<file path="src/rtl/div_unit.sv">
// Iterative radix-2 restoring divider for MIPS DIV/DIVU: one quotient bit per cycle,
// sign fix-up in a final cycle, combinational busy so the pipeline freezes in the start cycle.
//
// state  | meaning
// -------+-----------------------------------------------------------
// S_IDLE | waiting for i_start; results from the last division held
// S_CALC | WIDTH shift/trial-subtract steps on |dividend| / |divisor|
// S_FIX  | apply signs or divide-by-zero values, register results
module div_unit #(
  parameter int WIDTH = 32
) (
  input  logic             clk,
  input  logic             resetn,
  input  logic             i_start,
  input  logic             i_signed,
  input  logic [WIDTH-1:0] i_dividend,
  input  logic [WIDTH-1:0] i_divisor,
  input  logic             i_cancel,
  output logic             o_busy,
  output logic             o_done,
  output logic [WIDTH-1:0] o_quotient,
  output logic [WIDTH-1:0] o_remainder,
  output logic             o_div_by_zero
);

  localparam int CW = $clog2(WIDTH);

  typedef enum logic [1:0] {S_IDLE, S_CALC, S_FIX} state_t;

  state_t           state_q, state_d;
  logic [CW-1:0]    cnt_q, cnt_d;
  logic [WIDTH:0]   rem_q, rem_d;
  logic [WIDTH-1:0] quo_q, quo_d;
  logic [WIDTH-1:0] dvsr_q, dvsr_d;
  logic [WIDTH-1:0] dvnd_q, dvnd_d;
  logic             neg_quo_q, neg_quo_d;
  logic             neg_rem_q, neg_rem_d;
  logic             dz_q, dz_d;
  logic             done_q, done_d;
  logic [WIDTH-1:0] quot_q, quot_d;
  logic [WIDTH-1:0] rmdr_q, rmdr_d;
  logic             dbz_q, dbz_d;

  logic [WIDTH+1:0] shifted;
  logic [WIDTH+1:0] diff;
  logic [WIDTH-1:0] abs_dvnd;
  logic [WIDTH-1:0] abs_dvsr;

  always_comb begin
    state_d   = state_q;
    cnt_d     = cnt_q;
    rem_d     = rem_q;
    quo_d     = quo_q;
    dvsr_d    = dvsr_q;
    dvnd_d    = dvnd_q;
    neg_quo_d = neg_quo_q;
    neg_rem_d = neg_rem_q;
    dz_d      = dz_q;
    done_d    = 1'b0;
    quot_d    = quot_q;
    rmdr_d    = rmdr_q;
    dbz_d     = dbz_q;

    // Magnitudes stay unsigned, so |-2^(WIDTH-1)| is exact.
    abs_dvnd = (i_signed && i_dividend[WIDTH-1]) ? -i_dividend : i_dividend;
    abs_dvsr = (i_signed && i_divisor[WIDTH-1])  ? -i_divisor  : i_divisor;
    shifted  = {rem_q, quo_q[WIDTH-1]};
    diff     = shifted - {2'b00, dvsr_q};

    case (state_q)
      S_IDLE: begin
        if (i_start && !i_cancel) begin
          state_d   = S_CALC;
          cnt_d     = '0;
          rem_d     = '0;
          quo_d     = abs_dvnd;
          dvsr_d    = abs_dvsr;
          dvnd_d    = i_dividend;
          neg_quo_d = i_signed && (i_dividend[WIDTH-1] ^ i_divisor[WIDTH-1]);
          neg_rem_d = i_signed && i_dividend[WIDTH-1];
          dz_d      = (i_divisor == '0);
        end
      end
      S_CALC: begin
        if (i_cancel) begin
          state_d = S_IDLE;
          cnt_d   = '0;
        end else begin
          if (!diff[WIDTH+1]) begin
            rem_d = diff[WIDTH:0];
            quo_d = {quo_q[WIDTH-2:0], 1'b1};
          end else begin
            rem_d = shifted[WIDTH:0];
            quo_d = {quo_q[WIDTH-2:0], 1'b0};
          end
          cnt_d = cnt_q + CW'(1);
          if (cnt_q == CW'(WIDTH-1)) begin
            state_d = S_FIX;
            cnt_d   = '0;
          end
        end
      end
      S_FIX: begin
        state_d = S_IDLE;
        if (!i_cancel) begin
          done_d = 1'b1;
          dbz_d  = dz_q;
          if (dz_q) begin
            quot_d = '1;
            rmdr_d = dvnd_q;
          end else begin
            quot_d = neg_quo_q ? -quo_q : quo_q;
            rmdr_d = neg_rem_q ? -rem_q[WIDTH-1:0] : rem_q[WIDTH-1:0];
          end
        end
      end
      default: state_d = S_IDLE;
    endcase
  end

  always_ff @(posedge clk or negedge resetn) begin
    if (!resetn) begin
      state_q   <= S_IDLE;
      cnt_q     <= '0;
      rem_q     <= '0;
      quo_q     <= '0;
      dvsr_q    <= '0;
      dvnd_q    <= '0;
      neg_quo_q <= 1'b0;
      neg_rem_q <= 1'b0;
      dz_q      <= 1'b0;
      done_q    <= 1'b0;
      quot_q    <= '0;
      rmdr_q    <= '0;
      dbz_q     <= 1'b0;
    end else begin
      state_q   <= state_d;
      cnt_q     <= cnt_d;
      rem_q     <= rem_d;
      quo_q     <= quo_d;
      dvsr_q    <= dvsr_d;
      dvnd_q    <= dvnd_d;
      neg_quo_q <= neg_quo_d;
      neg_rem_q <= neg_rem_d;
      dz_q      <= dz_d;
      done_q    <= done_d;
      quot_q    <= quot_d;
      rmdr_q    <= rmdr_d;
      dbz_q     <= dbz_d;
    end
  end

  assign o_busy        = ((state_q == S_IDLE) && i_start && !i_cancel) || (state_q != S_IDLE);
  assign o_done        = done_q;
  assign o_quotient    = quot_q;
  assign o_remainder   = rmdr_q;
  assign o_div_by_zero = dbz_q;

endmodule

</file>
<file path="config.mk">
export PLATFORM = ihp-sg13g2
export DESIGN_NAME = div_unit
export DESIGN_NICKNAME = d
export VERILOG_FILES = /design/src/rtl/div_unit.sv
export SDC_FILE = /design/constraint.sdc
export NUM_CORES = 1
export LEC_CHECK = 0
export ABC_AREA = 1
export BUFFER_PORTS_ARGS = -buffer_cell sg13g2_buf_2
export CORE_MARGIN = 20
export CORE_UTILIZATION = 32
export DETAILED_ROUTE_END_ITERATION = 10
export SLEW_MARGIN = 20
export SYNTH_ARGS = -nofsm -noshare
export SYNTH_HDL_FRONTEND = slang
export SYNTH_SLANG_ARGS = --single-unit
</file>
<file path="constraint.sdc">
create_clock -name clk -period 3.49 [get_ports clk]
set_clock_uncertainty 0.1 [all_clocks]
set_input_delay 0.5235 -clock clk [delete_from_list [all_inputs] [get_ports clk]]
set_output_delay 0.5235 -clock clk [all_outputs]
set_load 0.1 [all_outputs]
</file>
* Word-level counts from Yosys, hierarchy flattened
Index checks and enable logic that the tools add are counted.
Word-level totals: input bits 69, register bits after elaboration 205, word-level logic and storage cells 68, output and inout bits 67
Operators by class: mux-type cells 24, reductions and logical operators 17, add/sub/neg operators 6, bitwise logic cells 2, equality and inequality tests 6
Operator list (number):
- two-way mux 32 bit | 8
- negator 32 bit | 4
- two-way mux 33 bit | 3
- case mux 33 bit (2 select lines) | 1
- case mux 32 bit (2 select lines) | 1
- subtractor 34 x 32 -> 34 bit | 1
- logical NOT 32 bit | 1
- two-way mux 5 bit | 3
- case mux 5 bit (2 select lines) | 1
- AND reduction 2 bit | 4
- logical AND 1 bit | 6
- two-way mux 2 bit | 3
- adder 5 x 1 -> 5 bit (second input constant) | 1
- == test 5 bit (second input constant) | 1
- inequality test 2 bit (second input constant) | 2
- case mux 2 bit (2 select lines) | 1
- nonzero test 2 bit | 2
- two-way mux 1 bit | 3
- inequality test 3 bit (second input constant) | 1
- AND reduction 3 bit | 1
- == test 2 x 1 -> 1 bit (second input constant) | 1
- == test 2 bit (second input constant) | 1
- logical NOT 2 bit | 1
- logical NOT 1 bit | 1
- other kinds (3) | 3

* Logic depth before layout (Yosys ltp)
Gate-level depths: netlist (run 1).
depth in word-level cells 4, gate-level depth with buffers 38, gate-level depth less buffers 38

* Worst setup path before layout (run 1)
Ideal clock, no wire load.
path kind input -> register, start point input i_divisor[0], end point register dz_q, path slack 464 ps, data required time 3273 ps, stages on the path 31, path buffers 0, arrival 2809 ps, library setup time 117 ps, cells stage by stage inv_2 > nand3b_1 > nand2b_2 > nor4_2 > nand3b_1 > nor2_1 > inv_1 > nor3_2 > nand2b_2 > nor2_1 > inv_1 > nor2_2 > inv_1 > nor3_1 > nand2b_2 > nor2_2 > inv_1 > nor2_2 > inv_1 > nor3_1 > nand2b_2 > nor2_2 > inv_1 > nor2_1 > inv_1 > nor3_2 > nand2b_2 > nor3_2 > nand2b_2 > nor3_1 > a21o_1
RTL lines:
- start: declaration | line 17 | input logic [WIDTH-1:0] i_divisor,
- end signal: assignment | line 145 | dz_q <= dz_d;
- end: declaration | line 38 | logic dz_q, dz_d;

* Worst setup path after layout (run 1)
start point register quo_q[31], end point register rem_q[20]
On the way: word-level cells in the longest chain between the ends 4
RTL lines:
- start: declaration | line 33 | logic [WIDTH-1:0] quo_q, quo_d;
- start signal: assignment | line 140 | quo_q <= quo_d;
- subtractor 34 x 32 -> 34 bit | line 68 | diff = shifted - {2'b00, dvsr_q};
- two-way mux 33 bit | line 89 | if (!diff[WIDTH+1]) begin
- two-way mux 33 bit | line 85 | if (i_cancel) begin
- case mux 33 bit (2 select lines) | line 70 | case (state_q)
- end signal: assignment | line 139 | rem_q <= rem_d;
- end: declaration | line 32 | logic [WIDTH:0] rem_q, rem_d;
Every way passes these cells. The select of a mux whose other input is x is not followed. A chain may end at the register's enable or synchronous reset.

==> impl_table.tex, run 1 <==
\begin{tabular}{lr}
\hline
Metric & Value \\
\hline
\multicolumn{2}{l}{\textbf{GRT}} \\
Metal2 track demand over resource in global routing & 0.145 \\
Largest net degree at the start of global routing & 9 \\
First-pass GRT wire length & 70800 um \\
Congestion Overflow GR & 0 \\
Global routing usage summed across all routing layers & 0.0625 \\
Initial antenna violation count & 0 \\
Metal3 demand-to-capacity share in global routing & 0.108 \\
Vias in the first global route & approximately 11000 \\
GRT Max-Usage Layer & Metal2 \\
Metal4 capacity usage during global routing & 0.000632 \\
\multicolumn{2}{l}{\textbf{Place}} \\
RD Place Congestion & approximately 0.50 \\
PortBufs & 135 \\
Pre-CTS worst setup slack & -24.0 ps \\
Post-place instance area & 24100 um2 \\
Post-DP HPWL & around 38000 um \\
\multicolumn{2}{l}{\textbf{Yosys}} \\
Seq cells post-synth & between 200 and 250 \\
Warning count from the yosys run & 1 \\
Number of instances in the synthesized netlist & between 1500 and 2000 \\
Net count of the mapped netlist & about 1600 \\
Synthesized area per cell & roughly 15 um2 \\
Netlist Area Pre-Place & $\sim$23000 um2 \\
Post-synth top flop & sg13g2\_dfrbpq\_1 \\
Count of distinct cell types in the synthesized netlist & 31 \\
Sequential fraction of the synthesis area & 0.437 \\
\multicolumn{2}{l}{\textbf{Clock tree}} \\
CTS tree & done \\
Largest buffer count on any clock path & 3 \\
Number of H-tree levels & 2 \\
Clock buffer count from CTS & 31 \\
Worst-skew pair later-pin latency & around 300 ps \\
Number of clock sinks & slightly above 200 \\
CTS root buffer & sg13g2\_buf\_8 \\
Clock input transition at the sequential cells of the worst setup and hold paths & 30 ps \\
\multicolumn{2}{l}{\textbf{STA}} \\
Fmax & 307 MHz \\
Final min period & 3250 ps \\
Number of setup violations in the final report & 0 \\
Count of endpoints failing hold in the final timing report & 0 \\
Setup tns final & 0 ps \\
Slew HR & 0.861 \\
Part of the cycle the worst path needs & 0.932 \\
Transition time at the pin with the least slew margin & approximately 350 ps \\
Number of max-slew violations in the final report & 0 \\
Max-fanout violation count & 0 \\
Final worst slack & $\sim$240 ps \\
Unrepaired setup endpoints after global routing & true \\
\multicolumn{2}{l}{\textbf{Detailed routing}} \\
DR vias/cell & just under 6 \\
Drt total wl & about 47000 um \\
Number of remaining DRC errors & 0 \\
Average wire length per cell after detail routing & approximately 25 um \\
Total number of vias & about 11000 \\
Drt first-iter violations & roughly 510 \\
Final ANT Viol Nets & 0 \\
Drt pass-1 iters & 5 \\
\multicolumn{2}{l}{\textbf{Worst hold path}} \\
Worst Hold Class & register to register \\
\multicolumn{2}{l}{\textbf{Pwr}} \\
VDD IR-drop max & 7.80 mV \\
Tot Pwr & between 10000 and 15000 uW \\
Leakage & $\sim$2.9 uW \\
Power density over the cells & $\sim$430 nW/um2 \\
\multicolumn{2}{l}{\textbf{Final layout}} \\
Net count, final & between 1500 and 2000 \\
Most common cell after layout, fill and taps aside & sg13g2\_dfrbpq\_1 \\
Antenna diode instance count & 0 \\
Commonest cells after routing, fill and taps aside & sg13g2\_dfrbpq\_1 (200), sg13g2\_inv\_1 (170), sg13g2\_buf\_1 (170) \\
Area delta synth->final & 13.5\% \\
Non-Filler Cell Area, Final & $\sim$26000 um2 \\
Fraction of layout instances using a drive strength above 1 & 0.205 \\
Core occupancy in the finished layout & 0.368 \\
\multicolumn{2}{l}{\textbf{Floorplanning}} \\
Die outline width & 308 um \\
Placeable core region & $\sim$71000 um2 \\
Die Outline Area & $\sim$95000 um2 \\
Row count & 70 \\
IO Pins & approximately 140 \\
Vertical extent of the die & just over 300 um \\
Initial standard-cell utilization of the core & 0.325 \\
Tap cell count & 0 \\
\multicolumn{2}{l}{\textbf{Critical path}} \\
CP arrival & approximately 3300 ps \\
Cell with the largest stage delay on the worst path & sg13g2\_dfrbpq\_2 \\
Crit Path Class & register to register \\
Most prevalent standard cell on the critical path & sg13g2\_nand2\_2 \\
Max Fanout on Critical Path & 7 \\
Worst Setup Start Kind & register \\
Data required time of the critical path & 3560 ps \\
Delay contributed by the slowest stage of the critical path & $\sim$200 ps \\
Kind of end point of the critical path & register \\
\multicolumn{2}{l}{\textbf{Outcome}} \\
Status & complete, no violations \\
\multicolumn{2}{l}{\textbf{Flow run}} \\
Maximum Capacitance Violations & 0 \\
\hline
\end{tabular}
[routing by layer]
metal   vias up  wire (um)
Metal4        0       1180
Metal2     4836      23700
Metal1     5816          -
Metal3      208      22100
Metal5        -          0
[state kept, by name, summed over array words and instances, names as in the netlist]
name and cells:
o_remainder 32, neg_quo_q 1, neg_rem_q 1, o_quotient 32
o_done 1, o_div_by_zero 1, state_q 2, quo_q 32
dz_q 1, rem_q 33, cnt_q 5, dvnd_q 32
dvsr_q 32
[where the power goes]
| group | total [uW] | internal, uW | switching [uW] |
|---|---|---|---|
| Clock | 1960 | 1280 | 678 |
| Combinational | 4450 | 1530 | 2920 |
| Sequential | 4760 | 4300 | 457 |
[worst max-delay path, delay by kind of cell, from the launching register on]
kind	cells	cell delay [ps]
compound gates	2	140
buf+inv	3	240
flops	1	200
simple gates	33	2460
[cell families (layout without fill, tap and decap cells)]
logic type / count (synthesis) / count (layout) / share of synthesized area
and+or+nand+nor: 592 / 592 / 0.226
AOI/OAI and AO/OA: 362 / 362 / 0.150
buffers and inverters: 287 / 557 / 0.102
DFF: 205 / 205 / 0.437
xor gates and xnor gates: 116 / 116 / 0.0733
muxes: 14 / 14 / 0.0111
[Yosys cell counts (4+ instances only)]
cell | instances | share of area
sg13g2_nor3_1 | 9 | 0.0036
sg13g2_nand2_2 | 97 | 0.046
sg13g2_buf_8 | 30 | 0.031
sg13g2_inv_1 | 170 | 0.040
sg13g2_a22oi_1 | 73 | 0.034
sg13g2_nand2b_1 | 25 | 0.0099
sg13g2_nor2_2 | 25 | 0.012
sg13g2_buf_1 | 45 | 0.014
sg13g2_nand2_1 | 163 | 0.052
sg13g2_nand3b_1 | 9 | 0.0050
sg13g2_mux2_1 | 14 | 0.011
sg13g2_xnor2_1 | 102 | 0.064
sg13g2_nand3_1 | 99 | 0.039
sg13g2_o21ai_1 | 166 | 0.066
sg13g2_xor2_1 | 14 | 0.0089
sg13g2_nor2b_1 | 12 | 0.0047
sg13g2_inv_2 | 29 | 0.0092
sg13g2_dfrbpq_1 | 205 | 0.44
sg13g2_nor2_1 | 135 | 0.043
sg13g2_nand2b_2 | 8 | 0.0051
sg13g2_nor3_2 | 8 | 0.0057
sg13g2_a21oi_1 | 117 | 0.046
sg13g2_inv_4 | 4 | 0.0019
[through the flow]
stage,hold slack (ps),std cells
5_1_grt,206,1846
3_5_place_dp,178,1762
6_report,185,1846
4_1_cts,187,1796
2_1_floorplan,157,1576
3_3_place_gp,171,1762
[final cells by class]
| type | instances | area, um2 |
|---|---|---|
| Fill cell | 4542 | 44700 |
| Timing Repair Buffer | 317 | 2720 |
| Inverter | 206 | 1230 |
| Sequential cell | 205 | 10100 |
| Clock buffer | 34 | 1410 |
| Multi-Input combinational cell | 1084 | 10700 |
[path summary, 6_finish.rpt]
check,depth (start not counted),endpoint,slack (ps),from
min in group asynchronous,2,rem_q[0]$_DFFE_PN0P_,530,resetn
min,1,o_done$_DFF_PN0_,180,state_q[0]$_DFFE_PN0P_
max,38,rem_q[20]$_DFFE_PN0P_,240,quo_q[31]$_DFFE_PN0P_
max reg2reg,38,rem_q[20]$_DFFE_PN0P_,240,quo_q[31]$_DFFE_PN0P_
min reg2reg,1,o_done$_DFF_PN0_,180,state_q[0]$_DFFE_PN0P_
max in group asynchronous,5,dvsr_q[10]$_DFFE_PN0P_,2000,resetn
[timing repair]
action | 4_1_cts | 5_1_grt
hold buffers | 0 | 0
gates resized for setup | 0 | 28
endpoints found under the setup margin | 0 | 43
setup buffers | 0 | 50
(Power assumes the default switching activity.)
==> run 2: changes to the inputs <==
--- a/config.mk
+++ b/config.mk
@@ -5,10 +5,11 @@
 export SDC_FILE = /design/constraint.sdc
 export NUM_CORES = 1
 export LEC_CHECK = 0
-export ABC_AREA = 1
+export ABC_AREA = 0
 export BUFFER_PORTS_ARGS = -buffer_cell sg13g2_buf_2
 export CORE_MARGIN = 20
 export CORE_UTILIZATION = 32
+export CTS_CLUSTER_SIZE = 7
 export DETAILED_ROUTE_END_ITERATION = 10
 export SLEW_MARGIN = 20
 export SYNTH_ARGS = -nofsm -noshare
==> impl_table.tex, run 2 <==
\begin{tabular}{lr}
\hline
Metric & Value \\
\hline
\multicolumn{2}{l}{\textbf{Clock tree}} \\
Number of H-tree levels & 3 (+1) \\
Number of buffers inserted by post-CTS setup repair & 0 (unchanged) \\
Number of clock sinks & 205 (unchanged) \\
Largest buffer count on any clock path & 3 (unchanged) \\
Clock input transition at the sequential cells of the worst setup and hold paths & 30 ps (about the same) \\
CTS root buffer & sg13g2\_buf\_8 \\
Clock buffer count from CTS & 39 (+26\%) \\
CTS tree & done \\
Worst-skew pair later-pin latency & 300 ps (about the same) \\
CTS hold repair buffers & 0 (unchanged) \\
Post-cts sizing count & 0 (unchanged) \\
\multicolumn{2}{l}{\textbf{STA}} \\
Number of setup violations in the final report & 0 (unchanged) \\
Fmax & 368 MHz (+20\%) \\
Unrepaired setup endpoints after global routing & false \\
Final min period & 2720 ps (-535 ps) \\
Number of max-slew violations in the final report & 0 (unchanged) \\
Part of the cycle the worst path needs & 0.779 (-0.153) \\
Final worst slack & 772 ps (+535 ps) \\
Slew HR & 0.831 (-0.0301) \\
Setup tns final & 0 ps (unchanged) \\
Transition time at the pin with the least slew margin & 423 ps (+75.4 ps) \\
Max-fanout violation count & 0 (unchanged) \\
Hold slack final & 183 ps (-1.55 ps) \\
Count of endpoints failing hold in the final timing report & 0 (unchanged) \\
\multicolumn{2}{l}{\textbf{Yosys}} \\
Top-area cell type share of the netlist area & 0.426 (-0.0118) \\
Post-synth top cells & sg13g2\_nand2\_1 (211), sg13g2\_dfrbpq\_1 (205), sg13g2\_o21ai\_1 (190) \\
Most common cell in the netlist & sg13g2\_nand2\_1 \\
Warning count from the yosys run & 1 (unchanged) \\
Netlist Area Pre-Place & 23600 um2 (+2.8\%) \\
Sequential fraction of the synthesis area & 0.426 (-0.0118) \\
Number of instances in the synthesized netlist & 1610 (+2.2\%) \\
Count of distinct cell types in the synthesized netlist & 34 (+9.7\%) \\
Ranking of synthesized cells by area & sg13g2\_dfrbpq\_1 (43\%), sg13g2\_o21ai\_1 (7.3\%), sg13g2\_nand2\_1 (6.5\%), sg13g2\_xnor2\_1 (6.0\%), sg13g2\_xor2\_1 (4.2\%) \\
Net count of the mapped netlist & 1679 (+2.1\%) \\
Synthesized area per cell & 14.7 um2 (+0.60\%) \\
Largest area contributor in the netlist & sg13g2\_dfrbpq\_1 \\
Post-synth top flop & sg13g2\_dfrbpq\_1 \\
Seq cells post-synth & 205 (unchanged) \\
\multicolumn{2}{l}{\textbf{Critical path}} \\
Cell with the largest stage delay on the worst path & sg13g2\_dfrbpq\_1 \\
Sum of buffers and inverters on the critical path & 3 (unchanged) \\
Slack of the worst reg-to-reg path & 770 ps (+540 ps) \\
Chain of cells forming the critical path & inv\_1 > a221oi\_1 > a21oi\_1 > o21ai\_1 > a22oi\_1 > o21ai\_1 > a221oi\_1 > a21oi\_2 > a21o\_1 > buf\_1 > buf\_1 > nand4\_1 > xor2\_1 > o21ai\_1 \\
CP arrival & 2780 ps (-540 ps) \\
Crit Path Class & register to register \\
Kind of cell adding the most delay to the critical path & compound AO/OA/AOI/OAI gates \\
Most prevalent standard cell on the critical path & sg13g2\_o21ai\_1 \\
Data required time of the critical path & 3550 ps (about the same) \\
Launch point of the worst reg-to-reg path & rem\_q[7]\$\_DFFE\_PN0P\_ \\
Max Fanout on Critical Path & 8 (+1) \\
Reg2reg path depth & 14 (-63\%) \\
Kind of end point of the critical path & register \\
Worst Setup Start Kind & register \\
Critical register-to-register path endpoint & rem\_q[2]\$\_DFFE\_PN0P\_ \\
Delay contributed by the slowest stage of the critical path & 230 ps (+30 ps) \\
\multicolumn{2}{l}{\textbf{Detailed routing}} \\
DR vias/cell & 6.38 (+8.5\%) \\
Drt total wl & 50700 um (+8.0\%) \\
Drt first-iter violations & 539 (+6.5\%) \\
Total number of vias & 11500 (+6.1\%) \\
Average wire length per cell after detail routing & 28.1 um (+11\%) \\
Drt pass-1 iters & 4 (-1) \\
Number of remaining DRC errors & 0 (unchanged) \\
Final ANT Viol Nets & 0 (unchanged) \\
\multicolumn{2}{l}{\textbf{Floorplanning}} \\
Tap cell count & 0 (unchanged) \\
IO Pins & 136 (unchanged) \\
Die Outline Area & 97100 um2 (+2.4\%) \\
Row count & 71 (+1.4\%) \\
Die outline width & 312 um (+1.2\%) \\
Initial standard-cell utilization of the core & 0.324 (-0.000378) \\
Vertical extent of the die & 312 um (+1.2\%) \\
Placeable core region & 72800 um2 (+2.9\%) \\
\multicolumn{2}{l}{\textbf{Pwr}} \\
Leakage & 3.04 uW (+3.5\%) \\
Power density over the cells & 269 nW/um2 (-37\%) \\
VDD IR-drop max & 5.34 mV (-32\%) \\
\multicolumn{2}{l}{\textbf{Final layout}} \\
Antenna diode instance count & 0 (unchanged) \\
Filler cell count & 4656 (+2.5\%) \\
Flip-flop count of the largest register, all copies and words added & 33 (unchanged) \\
Net count, final & 1873 (-2.1\%) \\
Area delta synth->final & 12.0\% \\
Core occupancy in the finished layout & 0.363 (-0.00527) \\
Commonest cells after routing, fill and taps aside & sg13g2\_nand2\_1 (211), sg13g2\_dfrbpq\_1 (205), sg13g2\_o21ai\_1 (190) \\
Register with the highest flop count & rem\_q \\
Fraction of layout instances using a drive strength above 1 & 0.106 (-0.0995) \\
Most common cell after layout, fill and taps aside & sg13g2\_nand2\_1 \\
\multicolumn{2}{l}{\textbf{Worst hold path}} \\
Cell depth of the worst hold path & 2 (+1) \\
Worst Hold Class & register to register \\
Worst Hold Endpoint & o\_remainder[4]\$\_DFFE\_PN0P\_ \\
Worst hold path startpoint & o\_remainder[4]\$\_DFFE\_PN0P\_ \\
\multicolumn{2}{l}{\textbf{Place}} \\
PortBufs & 135 (unchanged) \\
Pre-CTS worst setup slack & 627 ps (+651 ps) \\
Post-DP HPWL & 41100 um (+6.9\%) \\
RD Place Congestion & 0.512 (+2.2\%) \\
\multicolumn{2}{l}{\textbf{GRT}} \\
Congestion Overflow GR & 0 (unchanged) \\
First-pass GRT wire length & 78400 um (+11\%) \\
Initial antenna violation count & 0 (unchanged) \\
Global routing usage summed across all routing layers & 0.0672 (+0.00470) \\
Largest net degree at the start of global routing & 9 (unchanged) \\
Vias in the first global route & 11600 (+8.4\%) \\
\multicolumn{2}{l}{\textbf{Outcome}} \\
Status & complete, no violations \\
\multicolumn{2}{l}{\textbf{Flow run}} \\
Maximum Capacitance Violations & 0 (unchanged) \\
\hline
\end{tabular}
==> run 2: cell types whose count changed after synthesis, sizes merged, moves of 20 or more <==
cell / change
inv: -110
buf: +58
nand3: -57
xor2: +55
nand2: -49
nand4: +42
nor2: -39
a22oi: -30
nor4: +24
o21ai: +24
and2: +22
a21oi: -20
==> run 2: tightest hold or removal path: cells and delay by family, from the launching register on <==
| family | cells | cell delay, ps |
|---|---|---|
| AO/OA/AOI/OAI | 1 | 40 |
| flip-flops | 1 | 170 |
| AND/OR/NAND/NOR | 1 | 40 |
==> run 2: cell type report <==
cell class	instances	area [um2]	area share
multi-input cells	1170	11800	0.446
flip-flops and latches	205	10000	0.380
repair buffers	292	2370	0.0898
clock buffers	42	1710	0.0647
inverters	96	523	0.0198
==> run 2: cell families after synthesis <==
logic type      after synthesis  synth area share
xor+xnor                    166             0.102
flops                       205             0.426
buf+inv                     235            0.0750
mux                          29            0.0223
compound gates              358             0.146
simple gates                617             0.229
==> run 2: per-stage QoR <==
step	instances	area [um2]	total power (uW)
after floorplan	1610	23600	4490
after global placement	1763	24700	4780
after detailed placement	1763	24700	4810
after CTS	1805	26400	7130
after global routing	1805	26400	7380
final	1805	26400	7110
==> run 2: worst max-delay path by stage <==
stage / from / end / slack [ps] / depth (start not counted)
floorplan: i_dividend[0] / quo_q[30]$_DFFE_PN0P_ / 1070 / 14
global placement: i_divisor[0] / dz_q$_DFFE_PN0P_ / 680 / 13
detailed placement: i_divisor[0] / dz_q$_DFFE_PN0P_ / 630 / 13
CTS: rem_q[7]$_DFFE_PN0P_ / rem_q[0]$_DFFE_PN0P_ / 810 / 14
global route: rem_q[7]$_DFFE_PN0P_ / rem_q[8]$_DFFE_PN0P_ / 520 / 14
finish: rem_q[7]$_DFFE_PN0P_ / rem_q[2]$_DFFE_PN0P_ / 770 / 14
==> run 2: power by group <==
| group | switching [uW] | total [uW] | internal (uW) |
|---|---|---|---|
| registers | 205 | 3700 | 3490 |
| clock network | 763 | 2320 | 1560 |
| logic | 652 | 1090 | 442 |
| total | 1620 | 7110 | 5490 |
==> run 2: layer usage <==
metal | vias to the layer above | wire length (um) | global-route usage
Metal2 | 5273 | 23900 | 0.151
Metal3 | 278 | 25300 | 0.120
Metal4 | 2 | 1570 | 0.000743
Metal5 | - | 26 | 0
Metal1 | 5968 | - | -
==> run 3: changes to the inputs <==
==> constraint.sdc (replaced) <==
create_clock -name clk -period 2.3 [get_ports clk]
set_clock_uncertainty 0.1 [all_clocks]
set_input_delay 0.345 -clock clk [delete_from_list [all_inputs] [get_ports clk]]
set_output_delay 0.345 -clock clk [all_outputs]
set_load 0.1 [all_outputs]
==> impl_table.tex, run 3 (synthesis gave the netlist of run 2 again) <==
\begin{tabular}{lr}
\hline
Metric & Value \\
\hline
\multicolumn{2}{l}{\textbf{Pwr}} \\
Clock network fraction of total power & 0.321 (-0.006) \\
Int Power & 8440 uW (+54\%) \\
Share of total power in sequential cells & 0.508 (-0.011) \\
VDD IR-drop max & 9.90 mV (+85\%) \\
Combinational group share of total power & 0.171 (+0.017) \\
Tot Pwr & 11000 uW (+54\%) \\
Leakage & 2.95 uW (-2.8\%) \\
Switching component of the power & 2530 uW (+56\%) \\
Switching part of the total power & 0.230 (+0.00259) \\
Power density over the cells & 392 nW/um2 (+45\%) \\
\multicolumn{2}{l}{\textbf{Place}} \\
PortBufs & 135 (unchanged) \\
RD Place Congestion & 0.514 (+0.37\%) \\
Count of placed standard cells including taps & 1887 (+7.0\%) \\
Pre-CTS worst setup slack & -516 ps (-1140 ps) \\
Post-DP HPWL & 44000 um (+7.0\%) \\
\multicolumn{2}{l}{\textbf{Clock tree}} \\
Worst-skew pair later-pin latency & 300 ps (about the same) \\
Clock buffer count from CTS & 39 (unchanged) \\
CTS tree & done \\
Number of clock sinks & 205 (unchanged) \\
Largest buffer count on any clock path & 3 (unchanged) \\
Clock input transition at the sequential cells of the worst setup and hold paths & 20 ps (about the same) \\
Number of H-tree levels & 3 (unchanged) \\
CTS root buffer & sg13g2\_buf\_8 \\
\multicolumn{2}{l}{\textbf{Final layout}} \\
Area delta synth->final & 18.7\% \\
Flip-flop count of the largest register, all copies and words added & 33 (unchanged) \\
Register with the highest flop count & rem\_q \\
Commonest cells after routing, fill and taps aside & sg13g2\_buf\_1 (284), sg13g2\_nand2\_1 (208), sg13g2\_dfrbpq\_1 (198) \\
Fraction of layout instances using a drive strength above 1 & 0.122 (+0.0163) \\
Antenna diode instance count & 0 (unchanged) \\
Net count, final & 2033 (+8.5\%) \\
Filler cell count & 4621 (-0.75\%) \\
Post-layout instance count excluding filler cells & 1965 (+8.9\%) \\
Most common cell after layout, fill and taps aside & sg13g2\_buf\_1 \\
\multicolumn{2}{l}{\textbf{Critical path}} \\
Max Fanout on Critical Path & 8 (unchanged) \\
Worst Setup Start Kind & register \\
Kind of end point of the critical path & register \\
CP arrival & 2400 ps (-380 ps) \\
Critical path capture point & rem\_q[1]\$\_DFFE\_PN0P\_ \\
Launch point of the critical path & quo\_q[31]\$\_DFFE\_PN0P\_ \\
Reg2reg path depth & 14 (unchanged) \\
Data required time of the critical path & 2360 ps (-1190 ps) \\
Critical register-to-register path endpoint & rem\_q[1]\$\_DFFE\_PN0P\_ \\
Slack of the worst reg-to-reg path & -40 ps (-810 ps) \\
Crit Path Class & register to register \\
Launch point of the worst reg-to-reg path & quo\_q[31]\$\_DFFE\_PN0P\_ \\
\multicolumn{2}{l}{\textbf{Floorplanning}} \\
Tap cell count & 0 (unchanged) \\
Row count & 71 (unchanged) \\
Vertical extent of the die & 312 um (unchanged) \\
Die outline width & 312 um (unchanged) \\
Initial standard-cell utilization of the core & 0.324 (unchanged) \\
Placeable core region & 72800 um2 (unchanged) \\
IO Pins & 136 (unchanged) \\
Die Outline Area & 97100 um2 (unchanged) \\
\multicolumn{2}{l}{\textbf{STA}} \\
Count of endpoints failing hold in the final timing report & 0 (unchanged) \\
Fmax & 428 MHz (+16\%) \\
Final min period & 2340 ps (-382 ps) \\
Number of setup violations in the final report & 10 (+10) \\
Part of the cycle the worst path needs & 1.02 (+0.237) \\
Slew HR & 0.847 (+0.0158) \\
Max-fanout violation count & 0 (unchanged) \\
Hold slack final & 179 ps (-3.93 ps) \\
Number of max-slew violations in the final report & 0 (unchanged) \\
Transition time at the pin with the least slew margin & 384 ps (-39.7 ps) \\
Unrepaired setup endpoints after global routing & true \\
Final worst slack & -36.2 ps (-808 ps) \\
\multicolumn{2}{l}{\textbf{GRT}} \\
Congestion Overflow GR & 0 (unchanged) \\
Initial antenna violation count & 0 (unchanged) \\
First-pass GRT wire length & 82600 um (+5.4\%) \\
Global routing usage summed across all routing layers & 0.0711 (+0.00389) \\
Largest net degree at the start of global routing & 9 (unchanged) \\
Vias in the first global route & 12200 (+5.1\%) \\
\multicolumn{2}{l}{\textbf{Flow run}} \\
Maximum Capacitance Violations & 0 (unchanged) \\
\multicolumn{2}{l}{\textbf{Detailed routing}} \\
Average wire length per cell after detail routing & 27.6 um (-1.7\%) \\
Drt first-iter violations & 642 (+19\%) \\
Number of remaining DRC errors & 0 (unchanged) \\
DR vias/cell & 6.21 (-2.6\%) \\
Total number of vias & 12200 (+6.0\%) \\
Final ANT Viol Nets & 0 (unchanged) \\
Drt pass-1 iters & 5 (+1) \\
Drt total wl & 54300 um (+7.0\%) \\
\multicolumn{2}{l}{\textbf{Outcome}} \\
Violations in the final reports & setup timing \\
Status & finished, violations left \\
\multicolumn{2}{l}{\textbf{Worst hold path}} \\
Worst hold path startpoint & i\_divisor[29] \\
Worst Hold Class & primary input to register \\
\hline
\end{tabular}
==> run 3: per-layer routing <==
layer   GRT usage  vias up  routed length, um
Metal1          -     6305                  -
Metal2      0.161     5590              26100
Metal3      0.125      317              26500
Metal4    0.00135        0               1700
Metal5          0        -                  0
==> run 3: worst min path at each step <==
stage                            endpoint  slack [ps]  cells after the start
2_1_floorplan        cnt_q[4]$_DFFE_PN0P_         160                      1
3_3_place_gp   o_remainder[2]$_DFFE_PN0P_         170                      2
3_5_place_dp         cnt_q[4]$_DFFE_PN0P_         180                      1
4_1_cts            dvsr_q[29]$_DFFE_PN0P_         160                      3
5_1_grt            dvnd_q[24]$_DFFE_PN0P_         160                      2
6_report           dvsr_q[29]$_DFFE_PN0P_         180                      3
==> run 3: what timing repair did <==
item                       4_1_cts  5_1_grt
cloned                           0        0
gates resized for setup         10       30
pin swaps                       16       45
setup buffers                   30       13
hold buffers                     0        0
setup endpoints to repair        5       47
==> run 3: worst max-delay path, stage by stage (launching register included) <==
cell             delay (ps)
sg13g2_dfrbpq_2         180
sg13g2_nand2b_1          80
sg13g2_a221oi_1         200
sg13g2_or3_1            140
sg13g2_nand4_1          170
sg13g2_a22oi_1          190
sg13g2_o21ai_1          120
sg13g2_a221oi_1         220
sg13g2_a21oi_2          120
sg13g2_o21ai_1           80
sg13g2_buf_4            150
sg13g2_buf_8             90
sg13g2_nand4_1          130
sg13g2_xor2_1           140
sg13g2_o21ai_1           90
==> run 3: layout make-up <==
class | count | area [um2] | share of cell area
timing repair buffer | 452 | 3880 | 0.138
inverter | 96 | 523 | 0.0187
multi-input combinational | 1170 | 11800 | 0.423
sequential | 205 | 10100 | 0.359
clock buffer | 42 | 1710 | 0.0610
==> run 3: power groups by stage <==
stage,registers (uW),clock network [uW],logic [uW]
2_1_floorplan,5570,0,1240
3_3_place_gp,5580,0,1770
3_5_place_dp,5600,0,1800
4_1_cts,5560,3540,1850
5_1_grt,5620,3670,2070
6_report,5570,3520,1880
==> run 3: per-stage QoR <==
step | cell area (um2) | TNS [ps] | util
floorplan | 23600 | 0 | -
global placement | 25700 | -1440 | 0.354
detailed placement | 25700 | -1610 | 0.354
global route | 28000 | -5440 | 0.385
CTS | 27700 | -25.5 | 0.381
finish | 28000 | -142 | 0.385
